File: src/rtl/if_fetch_queue_if.sv
// Fetch-stage bundle: memctrl instruction port, decode queue head
// and the branch/commit redirect.
interface if_fetch_queue_if;
  logic        if_read_or_not;
  logic [31:0] intru_addr;
  logic        if_load_done;
  logic [31:0] mem_ctrl_instru_to_if;
  logic        iq_valid;
  logic [31:0] iq_instr;
  logic [31:0] iq_pc;
  logic        dec_ready;
  logic        jump_flag;
  logic [31:0] jump_pc;

  modport master (
    output if_read_or_not,
    output intru_addr,
    output iq_valid,
    output iq_instr,
    output iq_pc,
    input  if_load_done,
    input  mem_ctrl_instru_to_if,
    input  dec_ready,
    input  jump_flag,
    input  jump_pc
  );

  modport slave (
    input  if_read_or_not,
    input  intru_addr,
    input  iq_valid,
    input  iq_instr,
    input  iq_pc,
    output if_load_done,
    output mem_ctrl_instru_to_if,
    output dec_ready,
    output jump_flag,
    output jump_pc
  );
endinterface

File: src/rtl/if_fetch_queue.sv
// Instruction fetch stage: one outstanding memctrl request, results
// captured with their PC into a small queue read by decode.
module if_fetch_queue #(
  parameter int          IQ_DEPTH   = 8,
  parameter int          IQ_PTR_LEN = 3,
  parameter logic [31:0] RESET_PC   = 32'h0000_0000
) (
  input  logic       clk_in,
  input  logic       rst_in,
  input  logic       rdy_in,
  if_fetch_queue_if.master bus
);

  typedef enum logic [1:0] {IDLE, REQ, GAP} state_t;
  typedef logic [IQ_PTR_LEN-1:0] ptr_t;
  typedef logic [IQ_PTR_LEN:0]   cnt_t;

  state_t      state, state_n;
  logic [31:0] pc, pc_n;
  logic [31:0] addr, addr_n;
  logic        req, req_n;
  ptr_t        head, tail;
  cnt_t        count;
  logic        push, pop, flush, full;

  logic [31:0] instr_q [IQ_DEPTH];
  logic [31:0] pc_q    [IQ_DEPTH];

  assign full               = (count == cnt_t'(IQ_DEPTH));
  assign bus.iq_valid       = (count != '0);
  assign bus.iq_instr       = instr_q[head];
  assign bus.iq_pc          = pc_q[head];
  assign bus.if_read_or_not = req;
  assign bus.intru_addr     = addr;

  // Redirect wins over any reply or pop arriving in the same cycle.
  always_comb begin
    state_n = state;
    pc_n    = pc;
    addr_n  = addr;
    req_n   = req;
    push    = 1'b0;
    pop     = 1'b0;
    flush   = 1'b0;
    if (bus.jump_flag) begin
      flush   = 1'b1;
      pc_n    = bus.jump_pc;
      req_n   = 1'b0;
      state_n = GAP;
    end else begin
      pop = (count != '0) && bus.dec_ready;
      unique case (state)
        IDLE: begin
          if (!full) begin
            state_n = REQ;
            req_n   = 1'b1;
            addr_n  = pc;
          end
        end
        REQ: begin
          if (bus.if_load_done) begin
            push    = 1'b1;
            pc_n    = pc + 32'd4;
            req_n   = 1'b0;
            state_n = GAP;
          end
        end
        GAP:     state_n = IDLE;
        default: state_n = IDLE;
      endcase
    end
  end

  always_ff @(posedge clk_in or negedge rst_in) begin
    if (!rst_in) begin
      state <= IDLE;
      pc    <= RESET_PC;
      addr  <= '0;
      req   <= 1'b0;
      head  <= '0;
      tail  <= '0;
      count <= '0;
    end else if (rdy_in) begin
      state <= state_n;
      pc    <= pc_n;
      addr  <= addr_n;
      req   <= req_n;
      if (flush) begin
        head  <= '0;
        tail  <= '0;
        count <= '0;
      end else begin
        if (push) tail <= tail + ptr_t'(1);
        if (pop)  head <= head + ptr_t'(1);
        unique case ({push, pop})
          2'b10:   count <= count + cnt_t'(1);
          2'b01:   count <= count - cnt_t'(1);
          default: count <= count;
        endcase
      end
    end
  end

  // Queue storage needs no reset; count gates visibility.
  always_ff @(posedge clk_in) begin
    if (rdy_in && push) begin
      instr_q[tail] <= bus.mem_ctrl_instru_to_if;
      pc_q[tail]    <= pc;
    end
  end

endmodule

File: src/flat_wrapper.sv
// flat-port wrapper written by rule: the top's interface ports become plain ports
module if_fetch_queue_flat 
#(
  parameter int          IQ_DEPTH   = 8,
  parameter int          IQ_PTR_LEN = 3,
  parameter logic [31:0] RESET_PC   = 32'h0000_0000
)
  (clk_in, rst_in, rdy_in, bus_if_read_or_not, bus_intru_addr, bus_iq_valid, bus_iq_instr, bus_iq_pc, bus_if_load_done, bus_mem_ctrl_instru_to_if, bus_dec_ready, bus_jump_flag, bus_jump_pc);
  if_fetch_queue_if bus_i ();
  input  logic clk_in;
  input  logic rst_in;
  input  logic rdy_in;
  output wire logic [$bits(bus_i.if_read_or_not)-1:0] bus_if_read_or_not;
  output wire logic [$bits(bus_i.intru_addr)-1:0] bus_intru_addr;
  output wire logic [$bits(bus_i.iq_valid)-1:0] bus_iq_valid;
  output wire logic [$bits(bus_i.iq_instr)-1:0] bus_iq_instr;
  output wire logic [$bits(bus_i.iq_pc)-1:0] bus_iq_pc;
  input wire logic [$bits(bus_i.if_load_done)-1:0] bus_if_load_done;
  input wire logic [$bits(bus_i.mem_ctrl_instru_to_if)-1:0] bus_mem_ctrl_instru_to_if;
  input wire logic [$bits(bus_i.dec_ready)-1:0] bus_dec_ready;
  input wire logic [$bits(bus_i.jump_flag)-1:0] bus_jump_flag;
  input wire logic [$bits(bus_i.jump_pc)-1:0] bus_jump_pc;
  assign bus_if_read_or_not = bus_i.if_read_or_not;
  assign bus_intru_addr = bus_i.intru_addr;
  assign bus_iq_valid = bus_i.iq_valid;
  assign bus_iq_instr = bus_i.iq_instr;
  assign bus_iq_pc = bus_i.iq_pc;
  assign bus_i.if_load_done = bus_if_load_done;
  assign bus_i.mem_ctrl_instru_to_if = bus_mem_ctrl_instru_to_if;
  assign bus_i.dec_ready = bus_dec_ready;
  assign bus_i.jump_flag = bus_jump_flag;
  assign bus_i.jump_pc = bus_jump_pc;
  if_fetch_queue #(.IQ_DEPTH(IQ_DEPTH), .IQ_PTR_LEN(IQ_PTR_LEN), .RESET_PC(RESET_PC)) u_core (.clk_in(clk_in), .rst_in(rst_in), .rdy_in(rdy_in), .bus(bus_i));
endmodule
File: config.mk
export PLATFORM = ihp-sg13g2
export DESIGN_NAME = if_fetch_queue_flat
export DESIGN_NICKNAME = d
export VERILOG_FILES = /design/src/rtl/if_fetch_queue_if.sv /design/src/rtl/if_fetch_queue.sv /design/src/flat_wrapper.sv
export SDC_FILE = /design/constraint.sdc
export NUM_CORES = 1
export LEC_CHECK = 0
export BUFFER_PORTS_ARGS = -buffer_cell sg13g2_buf_2
export CAP_MARGIN = 20
export CORE_MARGIN = 35
export CORE_UTILIZATION = 50
export DETAILED_ROUTE_END_ITERATION = 12
export PLACE_DENSITY = 0.73
export SYNTH_ARGS = -nofsm -noshare
export SYNTH_HDL_FRONTEND = slang
export SYNTH_SLANG_ARGS = --single-unit
File: constraint.sdc
create_clock -name clk_in -period 2.6 [get_ports clk_in]
set_input_delay 0.52 -clock clk_in [delete_from_list [all_inputs] [get_ports clk_in]]
set_output_delay 0.52 -clock clk_in [all_outputs]
set_load 0.05 [all_outputs]
Word-level counts from Yosys, hierarchy flattened
Memories as Yosys holds them, arrays and structs flattened.
Cells that the tools add are included.
{"block": "op_classes", "muxes": 24, "n_eq_ne": 6, "n_bitwise": 2, "reduce_logical": 17, "n_addsub": 5}
{"cell": "two-way mux 32 bit", "n": 3}
{"cell": "adder 32 x 3 -> 32 bit (second input constant)", "n": 1}
{"cell": "two-way mux 3 bit", "n": 4}
{"cell": "two-way mux 1 bit", "n": 10}
{"cell": "one-hot mux 4 bit (2 select lines)", "n": 1}
{"cell": "AND reduction 4 bit", "n": 2}
{"cell": "nonzero test 2 bit", "n": 4}
{"cell": "adder 3 x 1 -> 3 bit (second input constant)", "n": 2}
{"cell": "two-way mux 2 bit", "n": 3}
{"cell": "!= test 3 bit (second input constant)", "n": 2}
{"cell": "AND reduction 2 bit", "n": 3}
{"cell": "AND reduction 3 bit", "n": 2}
{"cell": "nonzero test 3 bit", "n": 2}
{"cell": "adder 4 x 1 -> 4 bit (second input constant)", "n": 1}
{"cell": "== test 2 x 1 -> 1 bit (second input constant)", "n": 2}
{"cell": "== test 4 bit (second input constant)", "n": 1}
{"cell": "two-way mux 4 bit", "n": 1}
{"cell": "one-hot mux 2 bit (2 select lines)", "n": 1}
{"cell": "nonzero test 4 bit", "n": 1}
{"cell": "subtractor 4 x 1 -> 4 bit (second input constant)", "n": 1}
{"cell": "== test 2 bit (second input constant)", "n": 1}
{"cell": "logical AND 1 bit", "n": 2}
{"cell": "logical NOT 2 bit", "n": 1}
{"cell": "inverter 1 bit", "n": 2}
{"cell": "one-hot mux 1 bit (2 select lines)", "n": 1}
{"block": "totals", "memories": 2, "mem_bits_rw": 512, "out_inout_bits": 98, "in_bits": 70, "word_cells": 63, "regBits": 77}
{"name": "u_core.instr_q", "depth": 8, "word_bits": 32, "read_ports": 1, "rd_clocked_by_memory_dff": 0, "write_ports": 1, "line_no": "if_fetch_queue.sv:26", "text": "logic [31:0] instr_q [IQ_DEPTH];"}
{"name": "u_core.pc_q", "depth": 8, "word_bits": 32, "read_ports": 1, "rd_clocked_by_memory_dff": 0, "write_ports": 1, "line_no": "if_fetch_queue.sv:27", "text": "logic [31:0] pc_q [IQ_DEPTH];"}

Logic depth before layout (Yosys ltp)
Gate-level depths: netlist (run 1).
{"block": "logic_depth", "depth_word": 6, "depth_mapped": 11, "depth_no_buf": 6}

Least setup slack after synthesis (run 1)
Ideal clock, no wire load.
{"block": "synth_timing", "path_kind": "flip-flop to output port", "from": "register u_core.head[0]", "to": "output port bus_iq_instr[25]", "path_buffers": 3, "stages_incl_launch_ff": 6, "t_required_ps": 2080, "arrival_time_ps": 1223, "setup_slack_ps": 857, "path_cell_list": "dfrbpq_1 -> buf_1 -> buf_2 -> buf_1 -> mux4_1 -> mux2_1"}
{"block": "synth_via", "elab_chain_len": 1}
{"item": "start: declaration", "line_no": "if_fetch_queue.sv:22", "text": "ptr_t head, tail;"}
{"item": "start signal: assignment", "line_no": "if_fetch_queue.sv:94", "text": "if (pop) head <= head + ptr_t'(1);"}
{"item": "memory (8 x 32 bit)"}
{"item": "end: declaration", "line_no": "flat_wrapper.sv:16", "text": "output wire logic [$bits(bus_i.iq_instr)-1:0] bus_iq_instr;"}
Every way passes these cells.

Worst setup path in the final report (run 1)
{"block": "layout_timing", "from": "register u_core.head[0]", "to": "output port bus_iq_instr[29]"}
Same word-level chain as after synthesis.

==> reports/summary.txt, run 1 <==
Longest Clk Path Bufs: 3
Final Instance Area: 0.05922 mm^2
Reg clk slew, reported paths: 0.02 ns
Worst rel slew slack: 78.77%
Final Hold Vio Count: 0
Placer Congestion: 0.5081
Critical Path Start: u_core.head[0]$_DFFE_PN0P_
TritonRoute pass-1 iters: 5
Worst path bufs/invs: 3
Leakage Power: 2.949 uW
Clock insertion delay at the later pin of the skew report: 0.35 ns
Vert. Die Dim: 386.6 um
Setup crit end kind: output pin
Post-synthesis sequential area ratio: 57.58%
Critical Path, Cell by Cell: buf_2 -> buf_1 -> mux4_1 -> mux2_1 -> buf_2
Min-Delay Endpoint: u_core.head[2]$_DFFE_PN0P_
Critical Path Fanout Max: 8
Max-fanout violation count: 1
Synth unique cells: 32
# Post-CTS Setup Buffers: 0
CP required: 2.08 ns
Yosys warnings: 1
CP delay by family, top: buffers and inverters
Netlist Area Pre-Place: 0.05011 mm^2
Yosys reg bits: 589
Pins Over Slew Limit: 0
Starting Density: 50.49%
First-pass GRT wire length: 138.8 mm
Clock sink count: 589
DR WL/cell: 34.84 um
Die Footprint: 0.1494 mm^2
Nets: 2,716
Total of max-cap violations: 0
Hold path depth: 2
Worst r2r path cells: 5
Root buffer cell: buf_16
Worst R2R Setup Slack: 0.71 ns
Post_cts resized: 0
Dpl cell area: 0.05479 mm^2
F_max: 426.6 MHz
Worst path most repeated cell: buf_2
Syn avg cell area: 26.91 um^2
Dominant synthesized flop cell: dfrbpq_1
Antenna violations before repair: 0
Worst-margin pin slew: 0.5323 ns
# DRC: 0
Placed Cells: 2,553
Post-synthesis cell count: 1,862
Crit path max-delay cell type: buf_1
FF-to-FF Start: u_core.pc[3]$_DFFE_PN0P_
Wirelength, routed: 92.35 mm
RSZ-0062 raised after global routing: false
Final Non-Filler Cells: 2,651
Period utilization: 90.15%
Number of hold buffers added after CTS: 0
Via count: 16,370
N_taps: 0
Post-layout minimum cycle time: 2.344 ns
Share of cells above drive strength 1: 11.35%
Filler cells: 4,658
Critical path type: reg -> out
Pin count of the biggest net entering global routing: 17
CTS tree: built
Slowest cell delay on critical path: 0.37 ns
I/O Pins: 168
HPWL Detailed: 69.20 mm
DRT iter0 DRCs: 703
Tightest Hold Check Type: reg -> reg
Worst endpoint data arrival time: 1.82 ns
Status: finished with violations
Maximum vdd drop: 7.069 mV
Number of buffers inserted by port buffering: 167
Failing checks: max-fanout violations
Core Rows: 83
CTS buffer count: 91
Critical Path Start Type: register
Setup violators final: 0
Total grt overflow: 0
Core Region: 0.09924 mm^2
Clk_skew: 0.03152 ns
Synth-to-Final Area Change: 18.18%
Pwr/cell area: 589.5 mW/mm^2
Vias in the first global route: 18,140
Reg-to-reg critical path endpoint: u_core.pc[31]$_DFFE_PN0P_
Die W: 386.6 um
ANT nets after route: 0
Vias per cell: 6.174
Overall Global Routing Usage: 7.996%
Htree depth: 4
Setup TNS: 0 ns
HP Start: u_core.head[2]$_DFFE_PN0P_
Ant diodes: 0
[cells in the final DEF, fill, tap and decap left out, drive strengths merged]
| cell | instances |
|---|---|
| tiehi | 512 |
| nor2b | 6 |
| a221oi | 7 |
| buf | 504 |
| inv | 23 |
| or3 | 1 |
| nand2b | 7 |
| and2 | 6 |
| nor4 | 12 |
| nor2 | 38 |
| nand4 | 14 |
| nand3 | 25 |
| a22oi | 18 |
| and3 | 5 |
| dfrbpq | 589 |
| a21o | 9 |
| nand2 | 32 |
| and4 | 6 |
| nor3 | 16 |
| nand3b | 5 |
| a21oi | 21 |
| mux2 | 615 |
| o21ai | 47 |
| or2 | 4 |
| mux4 | 128 |
| or4 | 1 |
[sequential cells by signal (all words and copies together), names as in the netlist]
register,flops
u_core.instr_q,256
u_core.count,4
u_core.pc,32
u_core.bus.intru_addr,32
u_core.pc_q,256
u_core.bus.if_read_or_not,1
u_core.tail,3
u_core.head,3
u_core.state,2
[how the worst max path moves through the flow]
stage | end | depth (start not counted)
2_1_floorplan | bus_iq_instr[25] | 5
3_3_place_gp | u_core.pc_q[7][14]$_DFFE_PP_ | 8
3_5_place_dp | u_core.pc_q[7][15]$_DFFE_PP_ | 8
4_1_cts | bus_iq_instr[29] | 5
5_1_grt | bus_iq_pc[14] | 6
6_report | bus_iq_instr[29] | 5
[cell usage after synthesis (11+ instances only)]
library cell  count  share of area, %
nor3_1           15              0.27
nor4_1           11              0.24
dfrbpq_1        589                58
nor2_1           37              0.54
nand3_1          25              0.45
mux4_1          128               9.7
a21oi_1          21              0.38
inv_1            23              0.25
nand2_1          32              0.46
buf_1           126               1.8
a22oi_1          18              0.39
buf_2            36              0.65
nand4_1          14              0.30
buf_4            36               1.0
mux2_1          615                22
buf_8            28               1.3
o21ai_1          47              0.85
[cell families (layout without fill, tap and decap cells)]
logic type	Yosys count	after routing	share of synthesized area, %
simple gates	178	178	3.262
flops	589	589	57.58
compound gates	102	102	2.052
mux	743	743	32.00
buf+inv	249	527	5.087
other cells	1	512	0.01448
[area by class of cell]
| class | instances | area [um^2] | area share [%] |
|---|---|---|---|
| clock buffer | 98 | 4424 | 7.470 |
| inverter | 23 | 125.2 | 0.2114 |
| multi-input combinational | 1023 | 18700 | 31.58 |
| sequential | 589 | 28850 | 48.73 |
| tie | 512 | 3716 | 6.275 |
| timing repair buffer | 406 | 3400 | 5.742 |
[worst reg2reg max path, delay by kind of cell (launching register included)]
kind / cells / stage delay, ns
and+or+nand+nor: 5 / 1.44
DFF: 1 / 0.33
[routing by layer]
layer | routed length, um | track usage [%]
Metal4 | 1651 | 0.1093
Metal2 | 51250 | 20.06
Metal5 | 13 | 0
Metal3 | 39430 | 12.54
[power by group]
group          internal [uW]  switching (uW)
registers              16400            1150
logic                   4740            4460
clock network           5440            2700
[through the flow]
stage	setup WS (ns)	hold slack (ns)	total power [uW]	util [%]
2_1_floorplan	0.8567	0.2623	24400	-
3_3_place_gp	0.5688	0.2753	26770	55.21
3_5_place_dp	0.5016	0.2846	26980	55.21
4_1_cts	0.1767	0.2912	35180	59.67
5_1_grt	0.1072	0.2211	36170	59.67
6_report	0.2560	0.2977	34910	59.67
Note: power is estimated with default switching activity, not from simulation.
==> inputs of run 2 (changes only) <==
Settings changed: CELL_PAD_IN_SITES_DETAIL_PLACEMENT set to 1, CELL_PAD_IN_SITES_GLOBAL_PLACEMENT set to 2, PLACE_DENSITY 0.73 to 0.91.
==> run 2 against run 1 <==
  * The run still ends with max-fanout violations unresolved
  * Flip-flop and latch count unchanged
  * Routed wire length up 9.5%
  * Setup slack better by 0.054 ns
  * Non-clock buffer count unchanged
  * Global-route usage up 0.71 points
  * Worst hold slack worse by 0.013 ns
  * Core utilization up 0.095 points
  * Count of clock-buffer cells in the layout unchanged
  * Cell count unchanged
  * Sequential share of layout area down 0.071 points
  * First-iteration DRC count down 5.8%
==> reports/summary.txt, run 2 (same netlist as run 1, synthesis figures left out) <==
ANT nets after route: 0 (unchanged)
Cell internal pwr: 26,620 uW (about the same)
DRT iter0 DRCs: 662 (-5.8%)
Status: finished with violations
Failing checks: max-fanout violations
Die Footprint: 0.1494 mm^2 (unchanged)
Dpl cell area: 0.05489 mm^2 (+0.17%)
Synth-to-Final Area Change: 18.36%
Clock sink count: 589 (unchanged)
Vert. Die Dim: 386.6 um (unchanged)
Slowest cell delay on critical path: 0.29 ns (-0.08 ns)
Die W: 386.6 um (unchanged)
Critical Path Fanout Max: 8 (unchanged)
Worst path most repeated cell: buf_2
First-pass GRT wire length: 149.2 mm (+7.5%)
Critical path type: reg -> out
Logic pwr share: 26.4% (about the same)
Sw power: 8417 uW (+1.3%)
Share of cells above drive strength 1: 11.88% (+0.53 points)
TritonRoute pass-1 iters: 5 (unchanged)
Total grt overflow: 0 (unchanged)
Placer Congestion: 0.5156 (+1.5%)
I/O Pins: 168 (unchanged)
Vias per cell: 6.205 (+0.51%)
Root buffer cell: buf_16
Wirelength, routed: 101.1 mm (+9.5%)
Tightest Hold Check Type: reg -> reg
Most common cell after layout, fill and taps aside: mux2_1
Clock share of power: 23.3% (about the same)
Critical Path Start Type: register
RSZ-0062 raised after global routing: false
CTS buffer count: 91 (unchanged)
Worst rel slew slack: 76.85% (-1.9 points)
Final Hold Vio Count: 0 (unchanged)
Worst-margin pin slew: 0.5805 ns (+0.04813 ns)
Core Region: 0.09924 mm^2 (unchanged)
Worst endpoint data arrival time: 1.77 ns (-0.05 ns)
Ant diodes: 0 (unchanged)
Clk_skew: 0.04984 ns (+0.01832 ns)
Biggest regs: u_core.instr_q: 256 flops, u_core.pc_q: 256 flops
Seq pwr share: 50.2% (about the same)
Via count: 16,450 (+0.51%)
Sw frac: 24.02% (+0.21 points)
Htree depth: 4 (unchanged)
Total of max-cap violations: 0 (unchanged)
# DRC: 0 (unchanged)
Setup crit end kind: output pin
Overall Global Routing Usage: 8.706% (+0.71 points)
Clock insertion delay at the later pin of the skew report: 0.37 ns (+0.02 ns)
Period utilization: 88.08% (-2.1 points)
Antenna violations before repair: 0 (unchanged)
CTS tree: built
Reg clk slew, reported paths: 0.02 ns (about the same)
Commonest non-fill, non-tap cells in the layout: 615 x mux2_1, 587 x dfrbpq_1, 512 x tiehi, 194 x buf_1, 191 x buf_2
Core Rows: 83 (unchanged)
Nets: 2,716 (unchanged)
Setup TNS: 0 ns (unchanged)
Number of hold buffers added after CTS: 0 (unchanged)
F_max: 436.7 MHz (+2.4%)
Leakage Power: 2.703 uW (-8.3%)
Setup violators final: 0 (unchanged)
N_taps: 0 (unchanged)
Pwr/cell area: 590.7 mW/mm^2 (+0.21%)
DR WL/cell: 38.13 um (+9.5%)
Post-layout minimum cycle time: 2.290 ns (-0.05400 ns)
Max-fanout violation count: 1 (unchanged)
Critical Path, Cell by Cell: buf_8 -> buf_4 -> buf_2 -> mux4_1 -> mux2_1 -> buf_2
HPWL Detailed: 75.61 mm (+9.3%)
Final Instance Area: 0.05931 mm^2 (+0.16%)
Vias in the first global route: 18,510 (+2.0%)
Number of buffers inserted by port buffering: 167 (unchanged)
Maximum vdd drop: 16.66 mV (+140%)
Longest Clk Path Bufs: 3 (unchanged)
Pin count of the biggest net entering global routing: 17 (unchanged)
CP required: 2.08 ns (about the same)
Pins Over Slew Limit: 0 (unchanged)
Crit path max-delay cell type: dfrbpq_2
Starting Density: 50.49% (unchanged)
run 2: path summary, 6_finish.rpt:
path | from | cells past startpoint | slack [ns] | to
setup / recovery | u_core.head[0]$_DFFE_PN0P_ | 6 | 0.31 | bus_iq_instr[29]
min in group asynchronous | rst_in | 2 | 0.60 | u_core.bus.intru_addr[21]$_DFFE_PN0P_
hold / removal | u_core.head[2]$_DFFE_PN0P_ | 2 | 0.29 | u_core.head[2]$_DFFE_PN0P_
setup reg to reg | u_core.pc[3]$_DFFE_PN0P_ | 6 | 0.78 | u_core.pc[30]$_DFFE_PN0P_
max in group asynchronous | rst_in | 3 | 1.57 | u_core.pc[3]$_DFFE_PN0P_
hold reg to reg | u_core.head[2]$_DFFE_PN0P_ | 2 | 0.29 | u_core.head[2]$_DFFE_PN0P_
run 2: worst max-delay path, delay by kind of cell, from the launching register on:
family,cells,cell delay [ns]
buffers and inverters,4,0.68
flip-flops,1,0.29
multiplexers,2,0.42
run 2: through the flow:
step | cells | hold WS, ns | worst slack (ns) | power (uW) | util [%]
6_report | 2651 | 0.2850 | 0.3100 | 35040 | 59.77
2_1_floorplan | 2373 | 0.2623 | 0.8567 | 24400 | -
3_3_place_gp | 2553 | 0.2789 | 0.4402 | 26760 | 55.30
5_1_grt | 2651 | 0.2057 | 0.008071 | 36290 | 59.77
4_1_cts | 2651 | 0.2868 | 0.1009 | 35290 | 59.76
3_5_place_dp | 2553 | 0.2796 | 0.3918 | 27030 | 55.30
run 2: timing repair:
action / 4_1_cts / 5_1_grt
resized for setup: 0 / 2
endpoints found under the setup margin: 0 / 33
endpoints found under the hold margin: 0 / 0
setup buffers: 0 / 0
run 2: area by class of cell:
| cell class | count | area [um^2] |
|---|---|---|
| clock buffer | 98 | 4424 |
| fill | 5485 | 39930 |
| inverter | 23 | 125.2 |
| multi-input combinational | 1023 | 18700 |
| sequential | 589 | 28860 |
| tie | 512 | 3716 |
| timing repair buffer | 406 | 3491 |
run 2: per-layer routing:
layer,GRT usage [%],routed length (um),up-vias
Metal4,0.06724,1484,0
Metal1,-,-,8456
Metal5,0,0,-
Metal2,21.48,55180,7810
Metal3,13.99,44420,184
run 2: power groups by stage:
stage / clock network (uW) / logic [uW] / registers (uW)
6_report: 8180 / 9260 / 17600
5_1_grt: 8550 / 9900 / 17800
4_1_cts: 8240 / 9430 / 17600
3_5_place_dp: 0 / 9330 / 17700
3_3_place_gp: 0 / 9190 / 17600
2_1_floorplan: 0 / 6950 / 17400
==> inputs of run 3 (changes only) <==
Settings changed: ABC_AREA set to 1, CORE_UTILIZATION 50 to 44, PLACE_DENSITY 0.91 to 0.9, SLEW_MARGIN set to 20.
==> run 3 against run 2 <==
  * The run ends with max-fanout violations, negative setup slack unresolved
  * Flip-flop and latch count stayed put
  * Cell count is 43% higher
  * Largest power group unchanged
  * Die area is 7.9% higher
  * Sequential share of layout area is 0.37 points lower
  * Core utilization is 4.3 points lower
==> reports/summary.txt, run 3 <==
Status: finished with violations
Failing checks: max-fanout violations, negative setup slack
Final Hold Vio Count: 0 (unchanged)
Synth unique cells: 29 (-9.4%)
Critical path type: reg -> reg
ANT nets after route: 0 (unchanged)
First-pass GRT wire length: 173.7 mm (+16%)
Number of buffers inserted by port buffering: 167 (unchanged)
Vias per cell: 5.982 (-3.6%)
Core Region: 0.1077 mm^2 (+8.5%)
Sw power: 7811 uW (-7.2%)
Clk_skew: 0.01309 ns (-0.03675 ns)
Period utilization: 104.1% (+16 points)
Fin worst setup slack: -0.1069 ns (-0.4170 ns)
Worst rel slew slack: 71.84% (-5.0 points)
Die W: 401.5 um (+3.9%)
Worst r2r path cells: 31 (+25)
Yosys reg bits: 589 (unchanged)
DRT iter0 DRCs: 904 (+37%)
CTS tree: built
N_taps: 0 (unchanged)
Post-synthesis cell count: 2,812 (+51%)
Synth-to-Final Area Change: 23.60%
Longest Clk Path Bufs: 3 (unchanged)
Leakage Power: 2.964 uW (+9.7%)
CP required: 2.82 ns (+0.74 ns)
Pin count of the biggest net entering global routing: 17 (unchanged)
I/O Pins: 168 (unchanged)
Clock sink count: 589 (unchanged)
Logic pwr share: 23.1% (-3.3 points)
Setup TNS: -0.2180 ns (-0.2180 ns)
Placer Congestion: 0.5188 (+0.62%)
Synth top area cells: dfrbpq_1 60%, o21ai_1 12%, nand2_1 9.1%, buf_1 3.7%, a221oi_1 3.1%
Most common cell after layout, fill and taps aside: o21ai_1
Reg-to-reg critical path endpoint: u_core.pc[9]$_DFFE_PN0P_
RSZ-0062 raised after global routing: true
Metal4 wire length: 2.224 mm (+50%)
# DRC: 0 (unchanged)
Root buffer cell: buf_16
Reg clk slew, reported paths: 0.03 ns (about the same)
Post-layout minimum cycle time: 2.707 ns (+0.4170 ns)
Clock insertion delay at the later pin of the skew report: 0.34 ns (-0.03 ns)
Die Footprint: 0.1612 mm^2 (+7.9%)
Maximum vdd drop: 15.94 mV (-4.3%)
Max-fanout violation count: 1 (unchanged)
Worst R2R Setup Slack: -0.11 ns (-0.89 ns)
Total of max-cap violations: 0 (unchanged)
FF-to-FF Start: u_core.pc[2]$_DFFE_PN0P_
Seq pwr share: 48.3% (-1.9 points)
Worst path most repeated cell: buf_1
Share of cells above drive strength 1: 9.812% (-2.1 points)
Overall Global Routing Usage: 9.048% (+0.34 points)
CTS buffer count: 91 (unchanged)
Wirelength, routed: 115.2 mm (+14%)
Yosys warnings: 1 (unchanged)
Biggest regs: u_core.instr_q: 256 flops, u_core.pc_q: 256 flops
Critical Path Fanout Max: 3 (-5)
Ant diodes: 0 (unchanged)
Metal3 routed WL: 52.04 mm (+17%)
Dominant synthesized flop cell: dfrbpq_1
Syn avg cell area: 17.20 um^2 (-36%)
Number of hold buffers added after CTS: 0 (unchanged)
TritonRoute pass-1 iters: 5 (unchanged)
Netlist Area Pre-Place: 0.04836 mm^2 (-3.5%)
Top-count cell post-synth: o21ai_1
DR WL/cell: 30.46 um (-20%)
Crit path max-delay cell type: nand4_1
Min-Delay Endpoint: u_core.instr_q[0][13]$_DFFE_PP_
Largest area contributor in the netlist: dfrbpq_1
Total grt overflow: 0 (unchanged)
Vias in the first global route: 24,210 (+31%)
F_max: 369.4 MHz (-15%)
Pwr/cell area: 480.6 mW/mm^2 (-19%)
Pins Over Slew Limit: 0 (unchanged)
Filler cells: 7,070 (+29%)
Cell internal pwr: 20,910 uW (-21%)
WL Metal2: 60.92 mm (+10%)
Antenna violations before repair: 0 (unchanged)
Area share of the largest cell type after synthesis: 59.67% (+2.1 points)
Setup crit end kind: register
HPWL Detailed: 86.92 mm (+15%)
Worst endpoint data arrival time: 2.93 ns (+1.16 ns)
Commonest non-fill, non-tap cells in the layout: 644 x o21ai_1, 602 x nand2_1, 586 x dfrbpq_1, 512 x tiehi, 366 x buf_1
Starting Density: 44.91% (-5.6 points)
Most instantiated cells after synthesis: 644 x o21ai_1, 603 x nand2_1, 589 x dfrbpq_1
Critical Path Start Type: register
Hold path depth: 2 (unchanged)
Htree depth: 4 (unchanged)
Clock share of power: 28.6% (+5.3 points)
Setup violators final: 5 (+5)
Worst hold slack: 0.2852 ns (+0.0001880 ns)
Core Rows: 86 (+3.6%)
Vert. Die Dim: 401.5 um (+3.9%)
Nets: 3,846 (+42%)
Post-synthesis sequential area ratio: 59.67% (+2.1 points)
Critical Path Start: u_core.pc[2]$_DFFE_PN0P_
Tightest Hold Check Type: reg -> reg
Slowest cell delay on critical path: 0.20 ns (-0.09 ns)
Via count: 22,620 (+38%)
Sw frac: 27.19% (+3.2 points)
Worst-margin pin slew: 0.7061 ns (+0.1257 ns)
HP Start: u_core.instr_q[0][13]$_DFFE_PP_
## run 3: cell types whose count changed after synthesis, sizes merged, moves of 95 or more
cell    change
nand2     +577
mux2      -570
inv       +114
a221oi     +95
o21ai     +597
mux4      -128
## run 3: area by class of cell
type,count,area (um^2),share of cell area (%)
Multi-Input combinational cell,1830,16870,28.22
Tie cell,512,3716,6.217
Inverter,137,758.4,1.269
Timing Repair Buffer,615,5144,8.606
Sequential cell,589,28860,48.28
Clock buffer,98,4424,7.401
## run 3: layer usage
| layer | vias up | part of all wire (%) | track usage [%] |
|---|---|---|---|
| Metal4 | 0 | 1.9 | 0.1734 |
| Metal3 | 330 | 45 | 15.08 |
| Metal2 | 10750 | 53 | 21.54 |
| Metal5 | - | 0 | 0 |
| Metal1 | 11540 | - | - |
## run 3: worst max-delay path: cells and delay by family, from the launching register on
family	cells	cell delay, ns
and+or+nand+nor	5	0.52
DFF	1	0.19
AOI/OAI and AO/OA	2	0.21
buffers and inverters	24	1.66
## run 3: timing repair
item / CTS / global route
gates resized for setup: 4 / 30
endpoints found under the hold margin: 0 / 0
setup buffers: 2 / 36
endpoints found under the setup margin: 7 / 34
pin swaps: 1 / 14
## run 3: cell families (layout without fill, tap and decap cells)
kind of cell,Yosys count,after routing,share of synthesized area [%]
AOI/OAI and AO/OA,950,950,19.53
and+or+nand+nor,823,823,13.28
DFF,589,589,59.67
buffers and inverters,392,850,5.460
muxes,45,45,1.689
xor gates and xnor gates,12,12,0.3602
other,1,512,0.01501
## run 3: through the flow
stage | utilization (%) | total power [uW] | area [um^2] | setup WS (ns) | cells
after floorplan | - | 18030 | 52070 | 0.4152 | 3323
after global placement | 51.08 | 20410 | 54990 | 0.1266 | 3645
after detailed placement | 51.08 | 20590 | 54990 | -0.0007896 | 3645
after CTS | 55.21 | 28830 | 59450 | 0.01068 | 3745
after global routing | 55.51 | 29800 | 59770 | -0.2679 | 3781
final | 55.51 | 28730 | 59770 | -0.1069 | 3781
## run 3: how the worst max path moves through the flow
| stage | to | slack, ns | cells after the start |
|---|---|---|---|
| after floorplan | u_core.pc[30]$_DFFE_PN0P_ | 0.42 | 21 |
| after global placement | u_core.pc[30]$_DFFE_PN0P_ | 0.13 | 16 |
| after detailed placement | u_core.pc[30]$_DFFE_PN0P_ | -0.0008 | 16 |
| after CTS | bus_iq_pc[27] | 0.01 | 9 |
| after global routing | u_core.pc[9]$_DFFE_PN0P_ | -0.27 | 31 |
| final | u_core.pc[9]$_DFFE_PN0P_ | -0.11 | 31 |
## run 3: power by group through the flow
stage | registers, uW | clock network, uW | logic [uW]
after global placement | 13900 | 0 | 6470
after CTS | 13900 | 8270 | 6670
after global routing | 13900 | 8580 | 7270
final | 13900 | 8210 | 6630
after floorplan | 14200 | 0 | 3880
after detailed placement | 14000 | 0 | 6620
